--- src/rtl/decode_stage.sv ---
// rtl/decode_stage.sv - registered, handshaked instruction decode stage with memory sequencing
module decode_stage #(
  parameter int INSTR_W     = 8,
  parameter int REG_W       = 3,
  parameter int MEM_TIMEOUT = 15
) (
  input  logic                     clk,
  input  logic                     reset,
  input  logic                     in_valid,
  output logic                     in_ready,
  input  logic [INSTR_W-1:0]       instr,
  output logic                     out_valid,
  input  logic                     out_ready,
  output logic [INSTR_W-REG_W-1:0] opcode,
  output logic [REG_W-1:0]         register,
  output logic [REG_W-1:0]         imm,
  output logic                     is_alu_op,
  output logic                     is_mem_op,
  output logic                     mem_rw,
  output logic                     illegal,
  input  logic                     mem_done,
  output logic                     increment_pc,
  output logic                     mem_timeout
);

  localparam int OPC_W = INSTR_W - REG_W;
  localparam int CNT_W = (MEM_TIMEOUT > 0) ? $clog2(MEM_TIMEOUT + 1) : 1;
  localparam bit TMO_EN = (MEM_TIMEOUT > 0);
  localparam logic [CNT_W-1:0] CNT_LAST = CNT_W'((MEM_TIMEOUT > 0) ? MEM_TIMEOUT - 1 : 0);

  localparam logic [OPC_W-1:0] OPC_LI  = OPC_W'(5'b00001);
  localparam logic [OPC_W-1:0] OPC_LD  = OPC_W'(5'b00010);
  localparam logic [OPC_W-1:0] OPC_ST  = OPC_W'(5'b00011);
  localparam logic [OPC_W-1:0] OPC_INC = OPC_W'(5'b10001);

  typedef enum logic [1:0] {IDLE, FULL, MEM_WAIT} state_t;

  state_t           state, state_nxt;
  logic [OPC_W-1:0] opc_in;
  logic [REG_W-1:0] fld_in;
  logic             dec_li, dec_ld, dec_st, dec_inc;
  logic             accept, alu_retire, mem_fire, tmo_fire;
  logic [CNT_W-1:0] wait_cnt;
  logic             mem_retire_q, mem_timeout_q;

  assign opc_in  = instr[INSTR_W-1:REG_W];
  assign fld_in  = instr[REG_W-1:0];
  assign dec_li  = (opc_in == OPC_LI);
  assign dec_ld  = (opc_in == OPC_LD);
  assign dec_st  = (opc_in == OPC_ST);
  assign dec_inc = (opc_in == OPC_INC);

  always_ff @(posedge clk or negedge reset) begin
    if (!reset) begin
      state <= IDLE;
    end else begin
      state <= state_nxt;
    end
  end

  always_comb begin
    state_nxt = state;
    case (state)
      IDLE:     if (accept) state_nxt = FULL;
      FULL:     if (out_ready) begin
                  if (is_mem_op)   state_nxt = MEM_WAIT;
                  else if (!accept) state_nxt = IDLE;
                end
      MEM_WAIT: if (mem_fire || tmo_fire) state_nxt = IDLE;
      default:  state_nxt = IDLE;
    endcase
  end

  // in_ready is gated by reset so fetch never sees a ready stage while held in reset
  always_comb begin
    in_ready     = 1'b0;
    out_valid    = 1'b0;
    alu_retire   = 1'b0;
    mem_fire     = 1'b0;
    tmo_fire     = 1'b0;
    case (state)
      IDLE:     in_ready = reset;
      FULL: begin
        out_valid  = 1'b1;
        alu_retire = out_ready & ~is_mem_op;
        in_ready   = reset & alu_retire;
      end
      MEM_WAIT: begin
        mem_fire = mem_done;
        tmo_fire = TMO_EN & ~mem_done & (wait_cnt == CNT_LAST);
      end
      default: ;
    endcase
    accept       = in_valid & in_ready;
    increment_pc = alu_retire | mem_retire_q;
    mem_timeout  = mem_timeout_q;
  end

  always_ff @(posedge clk or negedge reset) begin
    if (!reset) begin
      opcode    <= '0;
      register  <= '0;
      imm       <= '0;
      is_alu_op <= 1'b0;
      is_mem_op <= 1'b0;
      mem_rw    <= 1'b0;
      illegal   <= 1'b0;
    end else if (accept) begin
      opcode    <= opc_in;
      register  <= fld_in;
      imm       <= (dec_li || dec_inc) ? fld_in : '0;
      is_alu_op <= opc_in[OPC_W-1];
      is_mem_op <= dec_ld | dec_st;
      mem_rw    <= opc_in[0];
      illegal   <= ~(dec_li | dec_ld | dec_st | dec_inc);
    end
  end

  // Counter only runs while waiting on memory; it restarts from zero on every entry
  always_ff @(posedge clk or negedge reset) begin
    if (!reset) begin
      wait_cnt      <= '0;
      mem_retire_q  <= 1'b0;
      mem_timeout_q <= 1'b0;
    end else begin
      mem_retire_q  <= mem_fire;
      mem_timeout_q <= tmo_fire;
      if (state == MEM_WAIT && !mem_fire && !tmo_fire && TMO_EN) begin
        wait_cnt <= wait_cnt + 1'b1;
      end else begin
        wait_cnt <= '0;
      end
    end
  end

endmodule

--- config.mk ---
export PLATFORM = asap7
export DESIGN_NAME = decode_stage
export DESIGN_NICKNAME = d
export VERILOG_FILES = /design/src/rtl/decode_stage.sv
export SDC_FILE = /design/constraint.sdc
export NUM_CORES = 1
export LEC_CHECK = 0
export BUFFER_PORTS_ARGS = -buffer_cell BUFx4_ASAP7_75t_R
export CAP_MARGIN = 20
export CORE_ASPECT_RATIO = 0.7
export CORE_MARGIN = 1
export CORE_UTILIZATION = 45
export CORNER = BC
export DETAILED_ROUTE_END_ITERATION = 16
export PLACE_DENSITY = 0.71
export SETUP_SLACK_MARGIN = 30.0
export SYNTH_ARGS = -nofsm -noshare
export SYNTH_HDL_FRONTEND = slang
export SYNTH_SLANG_ARGS = --single-unit
--- constraint.sdc ---
# times in ps, capacitances in fF
create_clock -name clk -period 380 [get_ports clk]
set_clock_uncertainty 20 [all_clocks]
set_input_delay 38 -clock clk [delete_from_list [all_inputs] [get_ports clk]]
set_output_delay 38 -clock clk [all_outputs]
set_load 0.5 [all_outputs]
==> results of run 1 <==
## worst min-delay path by stage
stage                     slack [ps]          end  cells past startpoint      start
final                              1     state[1]                      2  out_ready
after global placement            27  register[0]                      1      reset
after CTS                          1     state[1]                      2  out_ready
after global routing             0.3     state[1]                      2  out_ready
after detailed placement          27  register[0]                      1      reset
after floorplan                    1      illegal                      0      reset
## final cells by class
type / count / area (um2)
tie cells: 21 / 0.919
repair buffers: 34 / 3.38
well taps: 34 / 0.991
inverters: 21 / 0.919
flip-flops and latches: 21 / 7.96
fillers: 190 / 11.3
clock buffers: 4 / 0.452
multi-input cells: 58 / 5.76
## layout by cell type, fill, tap and decap left out
master | netlist | layout
OR4x1_ASAP7_75t_R | 2 | 2
NAND2x1_ASAP7_75t_R | 1 | 1
AND3x4_ASAP7_75t_R | 1 | 1
NAND2x2_ASAP7_75t_R | 1 | 1
XOR2x2_ASAP7_75t_R | 1 | 1
BUFx4_ASAP7_75t_R | 0 | 31
AND2x2_ASAP7_75t_R | 1 | 1
OA21x2_ASAP7_75t_R | 7 | 7
BUFx12_ASAP7_75t_R | 0 | 1
NOR2x1_ASAP7_75t_R | 4 | 4
AND4x1_ASAP7_75t_R | 5 | 5
AO32x1_ASAP7_75t_R | 1 | 1
OAI21x1_ASAP7_75t_R | 3 | 3
AND3x1_ASAP7_75t_R | 13 | 13
DFFASRHQNx1_ASAP7_75t_R | 21 | 21
OA211x2_ASAP7_75t_R | 2 | 2
INVx1_ASAP7_75t_R | 21 | 21
AO21x1_ASAP7_75t_R | 11 | 11
TIEHIx1_ASAP7_75t_R | 1 | 21
BUFx2_ASAP7_75t_R | 2 | 6
OR3x1_ASAP7_75t_R | 1 | 1
AO21x2_ASAP7_75t_R | 4 | 4
## kinds of logic (layout without fill, tap and decap cells)
kind of cell	after synthesis	in the layout	synth area share, %
AOI/OAI and AO/OA	28	28	18.3
xor gates and xnor gates	1	1	1.05
buffers and inverters	26	59	9.49
DFF	21	21	52.3
other	1	21	0.288
and+or+nand+nor	29	29	18.5
## cells in the mapped netlist, drive strengths merged
master     count
NAND2          2
OAI21          3
OA211          2
AND4           5
AO32           1
INV           21
BUF            5
DFFASRHQN     21
OA21           7
OR4            2
TIEHI          1
XOR2           1
AND2           1
NOR2           4
AND3          14
OR3            1
AO21          15
## flip-flops by register name, indices dropped and copies added, names as in the netlist
register / cells
mem_timeout: 1
state: 2
opcode: 5
is_mem_op: 1
imm: 3
wait_cnt: 4
register: 3
mem_retire_q: 1
illegal: 1
## per-layer routing
layer  GRT usage [%]  vias to the layer above
M6                 0                        0
M1                 -                      436
M5              2.56                        0
M4              3.20                       22
M7                 0                        -
M2              13.0                      605
M3              11.4                       67
## power groups by stage
| stage | Combinational, mW | Clock [mW] | Sequential, mW |
|---|---|---|---|
| floorplan | 0.0438 | 0 | 0.0873 |
| global placement | 0.0779 | 0 | 0.0878 |
| detailed placement | 0.0785 | 0 | 0.0879 |
| CTS | 0.0794 | 0.0550 | 0.0859 |
| global route | 0.0825 | 0.0571 | 0.0866 |
| finish | 0.0786 | 0.0544 | 0.0858 |
## worst max-delay path: stages (launching register included)
cell	delay, ps
DFFASRHQNx1_ASAP7_75t_R	61
AO21x2_ASAP7_75t_R	39
AND3x1_ASAP7_75t_R	19
BUFx4_ASAP7_75t_R	18
## timing repair
| action | CTS | global route |
|---|---|---|
| setup buffers | 0 | 0 |
| hold buffers | 3 | 0 |
| endpoints found under the hold margin | 22 | 0 |
## stage by stage
stage | setup slack [ps] | cell area, um2 | total power, mW
floorplan | 210 | 16.1 | 0.131
global placement | 192 | 19.7 | 0.166
detailed placement | 192 | 19.7 | 0.166
CTS | 149 | 20.4 | 0.220
global route | 143 | 20.4 | 0.226
finish | 150 | 20.4 | 0.219
==> impl_metrics.toml, run 1 <==
[logic_synthesis]
synth_seq_cells = 21
number_of_library_cell_types_mapped_by_synthesis = 22
syn_inst = 106
yosysWarnings = 1
yosysTopAreaCellShare_pct = 52.3
synth_largest_area_cell = "DFFASRHQNx1_ASAP7_75t_R"
synth.yosys.seq_area_share_pct = 52.3
synth_area_um2 = 15.2
synthTopCellsByArea = "DFFASRHQNx1_ASAP7_75t_R 52%, AND3x1_ASAP7_75t_R 7.5%, AO21x1_ASAP7_75t_R 6.3%"
avgSynthCellArea_um2 = 0.143

[routing]
route.vias.total = 1130
drtIter0Drc = 28
routed_wire_length_per_instance_um = 1.45
post_drt_via_cell_ratio = 5.85
route.layer.m2.wl_um = 104
wirelength_um = 279
drt_pre_antenna_iters = 3
wl_m4_um = 27
drc_errors = 0
drtAntennaViolNets = 0
top_signal_layer_used = "M5"
m3RoutedLength_um = 133

[clocking]
cts_max_path_buffers = 2
clock-root-buffer = "BUFx2_ASAP7_75t_R"
cts_made_buffers = 3
clk_pin_slew_ps = 27
clock_sink_count = 21
htreeDepth = 1
cts_tree = "done"
clk-insertion-delay-late_ps = 35
cts_repair_resize_count = 0

[sta]
grt_setup_unrepaired = "no"
fin_crit_ps = 230
setup_viol = 0
final_min_period_over_clock_period_pct = 60.6
slew_worst_pin_ps = 68.1
whs_ps = 1.07
finalSetupTns_ps = 0
clock.fmax_mhz = 4340
timing.slew.headroom_pct = 78.7
hold_violations = 0
slew_violations = 0

[pwr]
switching_power_mw = 0.0614
fraction_of_power_spent_switching_nets_pct = 28.1
combinational_share_of_power_pct = 35.9
power.share.clock_pct = 24.9
power_density_nw_per_um2 = 10700
power.sequential.fraction_pct = 39.2
power_report.internal_total_mw = 0.157
p_leak_nw = 9.29
max-vdd-ir-drop_mv = 2.75

[global_route]
number_of_global_route_vias_before_repair = 1080
grt_max_degree = 22
first_pass_grt_wire_length_um = 474
gr-total-overflow = 0
track_usage_pct = 6.11

[cells_and_area]
final_nets = 173
drive_above_1_share_pct = 34.6
utilization_pct = 64.2
syn_to_final_growth_pct = 34.0
stdcell_count = 193
n_antenna_cell = 0

[place]
portBuffers = 31
placed_cells_incl_taps = 186
place.detailed.hpwl_um = 218
placer_s_final_routability_congestion_estimate = 0.472

[die]
design.portCount = 32
die_area_um2 = 61.4
initial_core_utilization_pct = 47.9
core_area_um2 = 31.7
fp-row-count = 17
die-height_um = 6.86
die_width_um = 8.95

[min_path]
holdCritPathClass = "input port to flop"

[critical_path]
startpoint_type = "flop"
reg2regPathDepth = 3
worstPathMaxFanout = 14
critical_path.endpoint_type = "primary output"
worst-endpoint-required_ps = 322
timing.critical_path.to = "in_ready"
worst_ep_arrival_time_ps = 172
r2r_end = "imm[2]"
worst-r2r-setup-slack_ps = 192
timing_worst_setup_path_type = "flop to primary output"
worst_r2r_startpoint = "state[0]"
timing.critical_path.from = "state[0]"

[run_status]
outcome = "finished, final reports clean"

[run]
max-cap-violations = 0
Power figures use the tool's default switching activity.
==> run 2, diff against run 1 <==
==> constraint.sdc (replaced) <==
# times in ps, capacitances in fF
create_clock -name clk -period 240 [get_ports clk]
set_clock_uncertainty 20 [all_clocks]
set_input_delay 24 -clock clk [delete_from_list [all_inputs] [get_ports clk]]
set_output_delay 24 -clock clk [all_outputs]
set_load 0.5 [all_outputs]
==> run 2 against run 1 <==
Sequential share of layout area shrank 2.2 points. Largest power group unchanged. Critical path type unchanged. Non-clock buffer count up 16. Critical path depth is 1 higher. Routed wire length rose by 5.7%. Via count grew 3.7%. Highest routed layer unchanged.
==> impl_metrics.toml, run 2 (synthesis results as in run 1) <==
[die]
die_area_um2 = 61.4
core_area_um2 = 31.7
initial_core_utilization_pct = 47.9
fp-row-count = 17
die_width_um = 8.95
design.portCount = 32
die-height_um = 6.86

[cells_and_area]
final_nets = 189
drive_above_1_share_pct = 40.6
largest_register_ff_count = 5
most-common-layout-cells = "31 x BUFx4_ASAP7_75t_R, 21 x INVx1_ASAP7_75t_R, 21 x DFFASRHQNx1_ASAP7_75t_R, 21 x TIEHIx1_ASAP7_75t_R, 20 x BUFx2_ASAP7_75t_R"
multiInputGateArea_um2 = 5.76
utilization_pct = 68.0
fill_cells = 174
syn_to_final_growth_pct = 41.9
ff_latch_area_um2 = 7.96
n_antenna_cell = 0
mostFrequentLayoutCell = "BUFx4_ASAP7_75t_R"
largest-register = "opcode"
registers_with_the_most_flip_flops = "opcode (5), wait_cnt (4)"

[routing]
drtAntennaViolNets = 0
m3RoutedLength_um = 133
wirelength_um = 295
drc_errors = 0
post_drt_via_cell_ratio = 5.61
routed_wire_length_per_instance_um = 1.41
drtIter0Drc = 24
route.layer.m2.wl_um = 108
drt_pre_antenna_iters = 3
route.vias.total = 1172
wl_m4_um = 35

[clocking]
clock_sink_count = 21
htreeDepth = 1
cts_made_buffers = 3
cts_max_path_buffers = 2
cts_tree = "done"
clk_pin_slew_ps = 26
clk-insertion-delay-late_ps = 35
clock-root-buffer = "BUFx2_ASAP7_75t_R"
cts_repair_resize_count = 0

[critical_path]
worst_ep_arrival_time_ps = 149
critical_path.endpoint_type = "primary output"
worstPathBufferInverterCount = 2
critical_path.top_delay_family = "flip-flops"
cp_slowest_stage_delay_ps = 52
cell_with_the_biggest_individual_delay_on_the_critical_path = "DFFASRHQNx1_ASAP7_75t_R"
worst-endpoint-required_ps = 196
crit_path_cell_trace = "INVx1, AND3x1, AO21x1, BUFx4"
worst-r2r-setup-slack_ps = 53
startpoint_type = "flop"
timing_worst_setup_path_type = "flop to primary output"
worstPathMaxFanout = 4

[sta]
grt_setup_unrepaired = "no"
slew_violations = 0
setup_viol = 0
timing.slew.headroom_pct = 78.5
finalSetupTns_ps = 0
clock.fmax_mhz = 5170
whs_ps = 4.64
final_min_period_over_clock_period_pct = 80.5
hold_violations = 0
fin_crit_ps = 193
slew_worst_pin_ps = 68.7

[pwr]
power.sequential.fraction_pct = 38.2
max-vdd-ir-drop_mv = 4.47
power.share.clock_pct = 24.2
combinational_share_of_power_pct = 37.7
fraction_of_power_spent_switching_nets_pct = 28.0
power_density_nw_per_um2 = 16400
switching_power_mw = 0.0991
power_report.internal_total_mw = 0.255
p_leak_nw = 10.1

[run_status]
outcome = "finished, final reports clean"

[run]
max-cap-violations = 0

[place]
placer_s_final_routability_congestion_estimate = 0.472
portBuffers = 31
place.detailed.hpwl_um = 225

[global_route]
track_usage_pct = 6.44
number_of_global_route_vias_before_repair = 1123
gr-total-overflow = 0
grt_max_degree = 22
first_pass_grt_wire_length_um = 513

[min_path]
holdCritPathClass = "input port to asynchronous set/reset pin"
[run 2: cell types whose count changed in the layout (fill, tap and decap cells not counted), sizes merged]
| cell | previous run | this run |
|---|---|---|
| BUF | 38 | 54 |
[run 2: power groups by stage]
stage               clock [mW]  sequential [mW]  combinational (mW)
detailed placement           0            0.139               0.125
floorplan                    0            0.138              0.0694
CTS                     0.0863            0.135               0.134
global placement             0            0.139               0.123
finish                  0.0855            0.135               0.133
global route            0.0898            0.136               0.140
[run 2: cell type report]
| type | count | area share (%) |
|---|---|---|
| Tap cell | 34 | 4.59 |
| Multi-Input combinational cell | 58 | 26.7 |
| Timing Repair Buffer | 50 | 21.2 |
| Sequential cell | 21 | 36.9 |
| Clock buffer | 4 | 2.09 |
| Inverter | 21 | 4.26 |
| Tie cell | 21 | 4.26 |
[run 2: per-layer routing]
layer  up-vias  share of wire [%]  track usage [%]
M7           -                  0                0
M6           0                  0                0
M5           0                6.1             2.49
M4          20                 12             2.99
M3          78                 45             11.5
M2         606                 37             14.9
M1         468                  -                -
[run 2: timing repair]
action,4_1_cts,5_1_grt
endpoints found under the hold margin,37,2
setup endpoints to repair,1,0
hold buffers,15,2
setup buffers,2,0
[run 2: path summary, 6_finish.rpt]
kind / end / cells past startpoint / start
min reg2reg: mem_retire_q / 1 / state[0]
min in group clk: register[2] / 4 / instr[2]
max: increment_pc / 4 / state[0]
max in group asynchronous: register[1] / 3 / reset
max reg2reg: imm[2] / 4 / is_mem_op
min: register[0] / 3 / reset
[run 2: worst min-delay path, cell delays in order]
cell	delay [ps]
BUFx2_ASAP7_75t_R	10
BUFx4_ASAP7_75t_R	18
BUFx2_ASAP7_75t_R	34
[run 2: metrics by stage]
| stage | worst slack [ps] | cells | cell area (um2) | total power, mW |
|---|---|---|---|---|
| global route | 40.9 | 209 | 21.6 | 0.366 |
| detailed placement | 57.4 | 186 | 19.7 | 0.264 |
| CTS | 46.7 | 207 | 21.4 | 0.355 |
| floorplan | 75.4 | 126 | 16.1 | 0.208 |
| finish | 46.7 | 209 | 21.6 | 0.354 |
| global placement | 60.7 | 186 | 19.7 | 0.262 |
==> run 3, diff against run 2 <==
--- a/config.mk
+++ b/config.mk
@@ -5,6 +5,7 @@
 export SDC_FILE = /design/constraint.sdc
 export NUM_CORES = 1
 export LEC_CHECK = 0
+export ABC_AREA = 1
 export BUFFER_PORTS_ARGS = -buffer_cell BUFx4_ASAP7_75t_R
 export CAP_MARGIN = 20
 export CORE_ASPECT_RATIO = 0.7
@@ -12,7 +13,7 @@
 export CORE_UTILIZATION = 45
 export CORNER = BC
 export DETAILED_ROUTE_END_ITERATION = 16
-export PLACE_DENSITY = 0.71
+export PLACE_DENSITY = 0.73
 export SETUP_SLACK_MARGIN = 30.0
 export SYNTH_ARGS = -nofsm -noshare
 export SYNTH_HDL_FRONTEND = slang
==> constraint.sdc (replaced) <==
# times in ps, capacitances in fF
create_clock -name clk -period 161 [get_ports clk]
set_clock_uncertainty 20 [all_clocks]
set_input_delay 16.1 -clock clk [delete_from_list [all_inputs] [get_ports clk]]
set_output_delay 16.1 -clock clk [all_outputs]
set_load 0.5 [all_outputs]
==> run 3 against run 2 <==
The run now ends with setup timing unresolved. Synthesized cell count grew 3.8%. Register-to-register slack got worse by 83 ps. Setup slack lost 77 ps. Routed wire length is 35% higher. Synthesized area grew 3.5%. Die area rose by 2.5%.
==> impl_metrics.toml, run 3 <==
[run_status]
outcome = "finished, violations left"
violations = "setup timing"

[critical_path]
timing_worst_setup_path_type = "flop to flop"
worst-endpoint-required_ps = 164
startpoint_type = "flop"
worst_ep_arrival_time_ps = 194
critical_path.endpoint_type = "flop"
worstPathMaxFanout = 7

[global_route]
number_of_global_route_vias_before_repair = 1414
first_pass_grt_wire_length_um = 636
grt_max_degree = 12
track_usage_pct = 8.06
gr-total-overflow = 0

[logic_synthesis]
synth.top_cells.by_count = "28 x INVx1_ASAP7_75t_R, 21 x DFFASRHQNx1_ASAP7_75t_R, 10 x NOR2x1_ASAP7_75t_R"
number_of_library_cell_types_mapped_by_synthesis = 22
yosysWarnings = 1
synthTopCellsByArea = "DFFASRHQNx1_ASAP7_75t_R 51%, INVx1_ASAP7_75t_R 7.8%, NOR2x1_ASAP7_75t_R 5.6%"
synth_seq_cells = 21
synth.yosys.seq_area_share_pct = 50.6
syn_inst = 110
synth_largest_area_cell = "DFFASRHQNx1_ASAP7_75t_R"
avgSynthCellArea_um2 = 0.143
synth_area_um2 = 15.7
synth_async_reset_ratio_pct = 100
yosysTopAreaCellShare_pct = 50.6
yosys.cell_count.top_type = "INVx1_ASAP7_75t_R"
ys_dominant_reg_cell = "DFFASRHQNx1_ASAP7_75t_R"

[cells_and_area]
largest_register_ff_count = 5
final_nets = 243
multiInputGateArea_um2 = 6.11
stdcell_count = 265
syn_to_final_growth_pct = 72.7
mostFrequentLayoutCell = "BUFx3_ASAP7_75t_R"
n_antenna_cell = 0
largest-register = "opcode"
registers_with_the_most_flip_flops = "opcode (5), wait_cnt (4)"
fill_cells = 148
drive_above_1_share_pct = 53.7
most-common-layout-cells = "34 x BUFx3_ASAP7_75t_R, 32 x BUFx2_ASAP7_75t_R, 25 x INVx1_ASAP7_75t_R, 21 x DFFASRHQNx1_ASAP7_75t_R, 21 x TIEHIx1_ASAP7_75t_R"
ff_latch_area_um2 = 7.96

[place]
placer_s_final_routability_congestion_estimate = 0.489
place.detailed.hpwl_um = 240
portBuffers = 31
placed_cells_incl_taps = 211

[sta]
hold_violations = 0
slew_violations = 0
finalSetupTns_ps = -445
grt_setup_unrepaired = "yes"
fin_crit_ps = 191
final_min_period_over_clock_period_pct = 119
whs_ps = 2.25
timing.slew.headroom_pct = 86.2
setup_viol = 23
slew_worst_pin_ps = 44.3
clock.fmax_mhz = 5240
postLayoutSetupSlackWorst_ps = -30.0

[die]
die-height_um = 6.95
core_area_um2 = 34.1
design.portCount = 32
die_area_um2 = 63.0
die_width_um = 9.07
initial_core_utilization_pct = 46.1
fp-row-count = 18

[pwr]
power_density_nw_per_um2 = 37400
max-vdd-ir-drop_mv = 10.4
p_leak_nw = 15.2

[clocking]
cts_tree = "done"
clk-insertion-delay-late_ps = 34
clock-root-buffer = "BUFx2_ASAP7_75t_R"
cts_made_buffers = 3
clock_sink_count = 21
cts_max_path_buffers = 2
htreeDepth = 1
clk_pin_slew_ps = 26

[run]
max-cap-violations = 0

[min_path]
holdCritPathClass = "input port to flop"

[routing]
route.vias.total = 1415
wirelength_um = 399
drtAntennaViolNets = 0
drtIter0Drc = 16
post_drt_via_cell_ratio = 5.34
drt_pre_antenna_iters = 2
drc_errors = 0
routed_wire_length_per_instance_um = 1.51
==> run 3: cell count changes after synthesis, moves of 5 or more <==
cell                 delta
OA21x2_ASAP7_75t_R      -6
AO21x1_ASAP7_75t_R      -9
NOR2x1_ASAP7_75t_R      +6
NAND2x1_ASAP7_75t_R     +5
INVx1_ASAP7_75t_R       +7
AND3x1_ASAP7_75t_R      -8
==> run 3: critical path, stage by stage (launching register included) <==
cell and delay (ps):
DFFASRHQNx1_ASAP7_75t_R 52, BUFx3_ASAP7_75t_R 20, NAND2x2_ASAP7_75t_R 8, BUFx3_ASAP7_75t_R 15, NOR3x2_ASAP7_75t_R 16, BUFx6f_ASAP7_75t_R 20, NOR2x1_ASAP7_75t_R 9, AO21x2_ASAP7_75t_R 14
==> run 3: layout make-up <==
class,count,share of cell area [%]
Inverter,29,4.99
Tap cell,36,3.86
Timing Repair Buffer,99,34.9
Multi-Input combinational cell,55,22.5
Sequential cell,21,29.3
Clock buffer,4,1.07
Tie cell,21,3.38
==> run 3: per-stage QoR <==
step	cell area (um2)	worst slack [ps]	util (%)	total power, mW
global route	27.2	-33.0	79.6	1.05
global placement	22.1	-6.65	64.9	0.720
floorplan	16.6	-12.5	-	0.520
finish	27.2	-30.0	79.6	1.02
CTS	26.7	-23.3	78.2	0.980
detailed placement	22.1	-9.94	64.9	0.724
==> run 3: per-layer routing <==
layer	track usage [%]	vias up	routed length, um
M7	0	-	0
M6	0	0	0
M5	2.47	0	19
M4	2.56	24	39
M3	16.6	101	204
M2	17.8	738	135
M1	-	552	-
==> run 3: timing repair <==
| action | in CTS | in global routing |
|---|---|---|
| resized for setup | 28 | 7 |
| cloned | 2 | 0 |
| pin swaps | 12 | 6 |
| endpoints found under the setup margin | 40 | 39 |
| setup buffers | 19 | 2 |
| hold buffers | 25 | 2 |
| endpoints found under the hold margin | 36 | 3 |
==> run 3: logic make-up (layout without fill, tap and decap cells) <==
group | count (synthesis) | in the layout | synth area share [%]
compound gates | 23 | 23 | 17.1
flops | 21 | 21 | 50.6
simple gates | 32 | 32 | 20.9
buf+inv | 33 | 132 | 11.0
other cells | 1 | 21 | 0.278
==> run 3: path summary, 6_finish.rpt <==
| check | startpoint | end | slack [ps] | cells after the start |
|---|---|---|---|---|
| setup / recovery | state[1] | opcode[3] | -30 | 7 |
| hold / removal | instr[1] | register[1] | 2 | 5 |
| setup reg to reg | state[1] | opcode[3] | -30 | 7 |
| hold reg to reg | register[1] | register[1] | 29 | 2 |
| max in group asynchronous | reset | opcode[4] | 87 | 5 |
| min in group asynchronous | reset | wait_cnt[0] | 14 | 5 |
==> run 3: power breakdown <==
part	switching (mW)	internal, mW	leakage [nW]
Clock	0.0603	0.0333	0.174
Sequential	0.0407	0.243	2.27
Combinational	0.239	0.399	12.7
